### config.mk
export PLATFORM = asap7
export DESIGN_NAME = serial_subtractor_nbits
export DESIGN_NICKNAME = d
export VERILOG_FILES = /design/src/rtl/serial_subtractor_nbits.sv
export SDC_FILE = /design/constraint.sdc
export NUM_CORES = 1
export LEC_CHECK = 0
export BUFFER_PORTS_ARGS = -buffer_cell BUFx2_ASAP7_75t_R
export CORE_MARGIN = 1
export CORE_UTILIZATION = 57
export CORNER = BC
export DETAILED_ROUTE_END_ITERATION = 6
export PLACE_DENSITY = 0.81
export SLEW_MARGIN = 30
export SYNTH_ARGS = -nofsm -noshare
export SYNTH_HDL_FRONTEND = slang
export SYNTH_SLANG_ARGS = --single-unit
### constraint.sdc
# times in ps, capacitances in fF
create_clock -name clk_i -period 190 [get_ports clk_i]
set_input_delay 19 -clock clk_i [delete_from_list [all_inputs] [get_ports clk_i]]
set_output_delay 19 -clock clk_i [all_outputs]
set_load 5 [all_outputs]
### src/rtl/serial_subtractor_nbits.sv
// Bit-serial subtractor: d = a - b, one bit per clock, LSB first, through a
// single full-subtractor cell and a borrow flip-flop. A start/busy/done
// handshake lets the calculator control FSM sequence it.
//
//   state  | meaning
//   IDLE   | waiting for start_i; outputs hold the last result
//   RUN    | shifting one operand bit pair per edge through the cell
//   DONE   | one-cycle done_o pulse; results valid
module serial_subtractor_nbits #(
  parameter int width = 8
) (
  input  logic             clk_i,
  input  logic             rstn_i,
  input  logic             start_i,
  input  logic [width-1:0] a_i,
  input  logic [width-1:0] b_i,
  output logic             busy_o,
  output logic             done_o,
  output logic [width-1:0] d_o,
  output logic             bout_o,
  output logic             ovf_o
);

  localparam int CW = (width > 1) ? $clog2(width) : 1;
  localparam logic [CW-1:0] LAST = CW'(width - 1);

  typedef enum logic [1:0] {
    S_IDLE = 2'b00,
    S_RUN  = 2'b01,
    S_DONE = 2'b10
  } state_t;

  state_t r_state;
  state_t w_state_next;

  logic [width-1:0] r_a;
  logic [width-1:0] r_b;
  logic [width-1:0] r_r;
  logic [width-1:0] r_d;
  logic [CW-1:0]    r_cnt;
  logic             r_br;
  logic             r_a_msb;
  logic             r_b_msb;
  logic             r_busy;
  logic             r_done;
  logic             r_bout;
  logic             r_ovf;

  logic             w_x;
  logic             w_y;
  logic             w_bit;
  logic             w_br_next;
  logic             w_last;
  logic             w_ovf;
  logic [width-1:0] w_bit_msb;
  logic [width-1:0] w_r_next;

  // Full-subtractor cell and the next value of the result shift register.
  // The new bit is placed in the MSB through a one-hot mask so the same
  // expression also works for a 1-bit datapath.
  always_comb begin
    w_x       = r_a[0];
    w_y       = r_b[0];
    w_bit     = w_x ^ w_y ^ r_br;
    w_br_next = (~w_x & w_y) | (~(w_x ^ w_y) & r_br);
    w_bit_msb = '0;
    w_bit_msb[width-1] = w_bit;
    w_r_next  = (r_r >> 1) | w_bit_msb;
    w_last    = (r_state == S_RUN) && (r_cnt == LAST);
    // On the last edge w_bit is the result MSB.
    w_ovf     = (r_a_msb != r_b_msb) & (w_bit != r_a_msb);
  end

  // Next-state logic; unused encodings fall back to IDLE.
  always_comb begin
    w_state_next = S_IDLE;
    case (r_state)
      S_IDLE:  w_state_next = start_i ? S_RUN : S_IDLE;
      S_RUN:   w_state_next = w_last ? S_DONE : S_RUN;
      S_DONE:  w_state_next = S_IDLE;
      default: w_state_next = S_IDLE;
    endcase
  end

  // State register with synchronous active-low reset.
  always_ff @(posedge clk_i) begin
    if (!rstn_i) r_state <= S_IDLE;
    else         r_state <= w_state_next;
  end

  // Datapath: operand capture, serial shifting, and result/flag loading.
  always_ff @(posedge clk_i) begin
    if (!rstn_i) begin
      r_a     <= '0;
      r_b     <= '0;
      r_r     <= '0;
      r_d     <= '0;
      r_cnt   <= '0;
      r_br    <= 1'b0;
      r_a_msb <= 1'b0;
      r_b_msb <= 1'b0;
      r_busy  <= 1'b0;
      r_done  <= 1'b0;
      r_bout  <= 1'b0;
      r_ovf   <= 1'b0;
    end else begin
      r_done <= 1'b0;
      case (r_state)
        S_IDLE: begin
          if (start_i) begin
            r_a     <= a_i;
            r_b     <= b_i;
            r_a_msb <= a_i[width-1];
            r_b_msb <= b_i[width-1];
            r_br    <= 1'b0;
            r_cnt   <= '0;
            r_busy  <= 1'b1;
          end
        end
        S_RUN: begin
          r_a   <= r_a >> 1;
          r_b   <= r_b >> 1;
          r_r   <= w_r_next;
          r_br  <= w_br_next;
          r_cnt <= r_cnt + CW'(1);
          if (w_last) begin
            r_d    <= w_r_next;
            r_bout <= w_br_next;
            r_ovf  <= w_ovf;
            r_done <= 1'b1;
            r_busy <= 1'b0;
          end
        end
        default: begin
          r_busy <= 1'b0;
        end
      endcase
    end
  end

  assign busy_o = r_busy;
  assign done_o = r_done;
  assign d_o    = r_d;
  assign bout_o = r_bout;
  assign ovf_o  = r_ovf;

endmodule

==> metrics.txt, run 1 <==
status=completed; Max H-tree Level=2; CTS clock-pin slew for the worst setup and hold paths=30 ps; share of cells above drive strength 1=0.4440; post-DP HPWL=308.5 um; Initial Utilization=0.5981; Data required, critical path=223 ps; Syn Inst Count=216; worst hold margin=4.529 ps; syn_nets=236; #FFs+latches synth=43; # setup viols final=0; Overflow after GRT=0; skew final=3.757 ps; Total Die Area=81.43 um^2; Synth cell types=18; first-pass GRT wire length=730 um; Total GRT Usage=0.07194; maximum clock rate=5.901 GHz; HP Class=in -> reg; unrepaired setup endpoints after global routing=no; synth warn=1; Detail Route Antenna Nets=0; ANT cells=0; WL/cell=1.437 um; cts bufs inserted=5; hold worst-path end=r_b[4]; 1st-pass router iterations=3; largest net degree at the start of global routing=44; crit-path max FO=14; max-cap violations=0; Port Buffer Count=30; commonest non-fill, non-tap cell in the layout=DFFHQNx1; Setup CP Type=reg -> reg; Sw Ratio=0.2610; combinational share of power=0.163; Final period util=0.8920; worst flop-to-flop path endpoint=d_o[3]; sequential cell area fraction in the yosys report=0.4458; Core ar.=47.02 um^2; # nets final=269; final wirelength=431 um; max-slew violations=0; M3 wire len=199 um; fin area=32.31 um^2; CTS sink count=43; Int Pwr=508.0 uW; Flop pwr share=0.545; area of the mapped netlist=28.13 um^2; via count=1859; drc violations=0; hold depth=3; Layout area overhead=14.88%; placed cells=291; commonest cells after routing, fill and taps aside=DFFHQNx1 (43), BUFx2 (36), OA211x2 (31), INVx1 (30), NAND2x1 (22); worst skew pair latency=40 ps; vias per cell=6.197; Reg2Reg Launch Point=r_cnt[2]; area post-placement=31.45 um^2; CTS tree=built; Initial DRC Count=41; Period minus WS final=169.5 ps; number of setup buffers added after CTS=0; vias in the first global route=1804; Lkg Pwr=0.01998 uW; Core Rows=25; PwrDens=21280 nW/um^2; Placer Congestion=0.4870; I/O pin total=31; DR WL M4=37 um; element type at the critical path end=flop; clock root cell=BUFx2; Die Ht=9.024 um; R2R Setup Slk=21 ps; hold wc startpoint=b_i[4]; switching power=179.4 uW; die width=9.024 um; M2 wire length=173 um; Setup TNS=0 ps; crit path DAT=202 ps; maximum VDD drop=4.335 mV; Least-Margin Pin Slew=92.64 ps; Mean Syn Cell Area=0.1302 um^2; Worst Setup Start Kind=flop; uppermost routed layer=M5; reg2reg path depth=5; clock power share=0.292; Final Hold Vio Count=0; CTS max path bufs=2; Relative slew margins=0.7105; non-filler cells, final=300
-- sequential cells by signal, summed over array words and instances (netlist names), 2 cells and up --
name / cells
r_state: 2
d_o: 8
r_a: 8
r_cnt: 3
r_b: 8
r_r: 7
-- per-layer routing --
layer  vias up  track usage
M1         785            -
M5           0      0.03272
M7           -            0
M6           0            0
M4          21      0.03073
M2         968       0.1547
M3          85       0.1352
-- power groups by stage --
| stage | clock [uW] | sequential (uW) | combinational (uW) |
|---|---|---|---|
| floorplan | 0 | 387 | 90.9 |
| global placement | 0 | 387 | 111 |
| detailed placement | 0 | 387 | 112 |
| CTS | 203 | 374 | 113 |
| global route | 212 | 376 | 118 |
| finish | 201 | 374 | 112 |
-- cell type report --
type / count / area (um^2)
well taps: 50 / 1.458
repair buffers: 41 / 3.251
clock inverters: 1 / 0.07290
inverters: 30 / 1.312
multi-input cells: 128 / 12.96
clock buffers: 7 / 0.7144
fillers: 262 / 14.71
flip-flops and latches: 43 / 12.54
-- worst max-delay path, stage by stage, from the launching register on --
cell and delay [ps]:
DFFHQNx1 50, OR3x1 29, OR3x1 25, BUFx3 24
NAND2x1 11, OA211x2 20
-- cell usage after synthesis --
library cell,n,area [um^2]
NOR2x1,5,0.4374
BUFx2,8,0.5832
OAI22x1,2,0.2916
OAI21x1,12,1.400
DFFHQNx1,43,12.54
OR3x1,3,0.2624
OA211x2,31,3.616
AND4x1,3,0.3062
BUFx3,5,0.4374
AO221x1,1,0.1458
FAx1,1,0.2041
NAND2x1,22,1.925
OA21x2,12,1.225
INVx1,30,1.312
AO21x1,12,1.050
AND2x2,19,1.662
BUFx6f,2,0.2916
AND3x1,5,0.4374
-- metrics by stage --
step | total power [uW] | util | worst slack (ps)
finish | 687.4 | 0.6871 | 20.52
global route | 704.9 | 0.6871 | 13.72
CTS | 689.7 | 0.6871 | 20.53
floorplan | 477.7 | - | 8.685
global placement | 498.2 | 0.6688 | 19.33
detailed placement | 498.9 | 0.6688 | 17.60
-- cells by family after synthesis --
family                     Yosys count  share of synthesized area
DFF                                 43                     0.4458
AOI/OAI and AO/OA                   70                     0.2748
buffers and inverters               45                    0.09331
adders and majority gates            1                   0.007258
and+or+nand+nor                     57                     0.1788
-- how the worst max path moves through the flow --
stage               slack (ps)  startpoint      to
finish                      21    r_cnt[2]  d_o[3]
global route                14        r_br   ovf_o
CTS                         21        r_br   ovf_o
detailed placement          18        r_br   ovf_o
global placement            19        r_br   ovf_o
floorplan                    9        r_br   ovf_o
-- repair_timing --
action                                  4_1_cts  5_1_grt
gates resized for setup                       0        0
endpoints found under the hold margin         1        0
hold buffers                                  1        0
endpoints found under the setup margin        0        0
Power figures use the tool's default switching activity.
==> run 2, diff against run 1 <==
HOLD_SLACK_MARGIN = 8.0   (was not set)
PLACE_DENSITY = 0.92   (was 0.81)
==> metrics.txt, run 2 (synthesis results as in run 1) <==
status=completed; CTS tree=built; Core Util, Final=0.6927; element type at the critical path end=flop; R2R Setup Slk=17 ps; total power=680.1 uW; Total Die Area=81.43 um^2; CTS clock-pin slew for the worst setup and hold paths=28 ps; Initial Utilization=0.5981; Total GRT Usage=0.07231; Layout area overhead=15.81%; vias in the first global route=1803; Core ar.=47.02 um^2; Initial DRC Count=70; cts bufs inserted=5; first-pass GRT wire length=741 um; Least-Margin Pin Slew=94.93 ps; post-CTS sizing=0; I/O pin total=31; WL/cell=1.407 um; maximum VDD drop=4.779 mV; Max H-tree Level=2; hold wc startpoint=a_i[4]; Die Ht=9.024 um; PnR worst setup slack=17.13 ps; number of setup buffers added after CTS=0; Detail Route Antenna Nets=0; clock root cell=BUFx2; Overflow after GRT=0; reg2reg path depth=6; Data required, critical path=222 ps; Placer Congestion=0.4853; Critical Path Start=r_br; crit-path max FO=3; Setup TNS=0 ps; # setup viols final=0; share of cells above drive strength 1=0.4549; largest net degree at the start of global routing=44; skew final=3.414 ps; post-DP HPWL=303.4 um; max-slew violations=0; Core Rows=25; # nets final=274; CTS max path bufs=2; Setup CP Type=reg -> reg; hold worst-path end=r_a[4]; final wirelength=429 um; non-filler cells, final=305; worst skew pair latency=40 ps; HP Class=in -> reg; Reg2Reg Launch Point=r_br; Final Hold Vio Count=0; ANT cells=0; Lkg Pwr=0.02006 uW; Final period util=0.9099; hold depth=3; worst flop-to-flop path endpoint=ovf_o; Port Buffer Count=30; Place WS=15.79 ps; placed cells=291; commonest cells after routing, fill and taps aside=DFFHQNx1 (43), BUFx2 (43), OA211x2 (31), INVx1 (30), NAND2x1 (22); Filler cells=257; PwrDens=20880 nW/um^2; Worst Setup Start Kind=flop; drc violations=0; crit path DAT=205 ps; CTS sink count=43; Relative slew margins=0.7034; die width=9.024 um; vias per cell=6.246; unrepaired setup endpoints after global routing=no; max-cap violations=0; 1st-pass router iterations=4; maximum clock rate=5.785 GHz; Period minus WS final=172.9 ps; via count=1905
==> run 2: changes by cell type in the layout (fill, tap and decap cells not counted) <==
cell    change
INVx3       -1
BUFx4f      -1
BUFx3       +1
BUFx2       +7
BUFx6f      -1
==> run 2: timing repair <==
item,CTS,global route
endpoints found under the setup margin,0,0
hold endpoints to repair,7,0
hold buffers,6,0
==> run 2: worst max path at each step <==
stage / to / slack (ps) / depth (start not counted)
detailed placement: ovf_o / 16 / 6
finish: ovf_o / 17 / 6
global placement: ovf_o / 19 / 6
global route: ovf_o / 11 / 6
CTS: ovf_o / 17 / 6
floorplan: ovf_o / 9 / 5
==> run 2: layout make-up <==
type	count	area, um^2	share of cell area
Multi-Input combinational cell	128	12.96	0.3979
Clock buffer	8	0.7436	0.02283
Tap cell	50	1.458	0.04476
Sequential cell	43	12.54	0.3850
Timing Repair Buffer	46	3.558	0.1092
Inverter	30	1.312	0.04029
==> run 2: worst max-delay path, cell delays in order (launching register included) <==
cell and delay, ps:
DFFHQNx1 44, INVx1 11, FAx1 45, BUFx3 21, NOR2x1 7, AO221x1 18, OA211x2 19
==> run 2: report_power, final <==
part           internal (uW)  total [uW]  leakage [uW]  switching [uW]
clock                   84.5         192      0.000533             107
combinational           60.6         114        0.0125            53.4
sequential               361         374       0.00698            12.9
==> run 2: layer usage <==
layer	track usage	share of wire	wire length [um]	vias to the layer above
M1	-	-	-	796
M2	0.1561	0.39	166	999
M3	0.1400	0.48	207	94
M5	0.02563	0.030	13	0
M4	0.03177	0.098	42	16
M6	0	0	0	0
M7	0	0	0	-
==> run 2: per-stage QoR <==
stage               hold WS, ps  cell area [um^2]
floorplan                 29.60             28.12
global placement          43.30             31.39
detailed placement        43.16             31.39
CTS                       9.477             32.57
global route              8.344             32.57
finish                    9.402             32.57
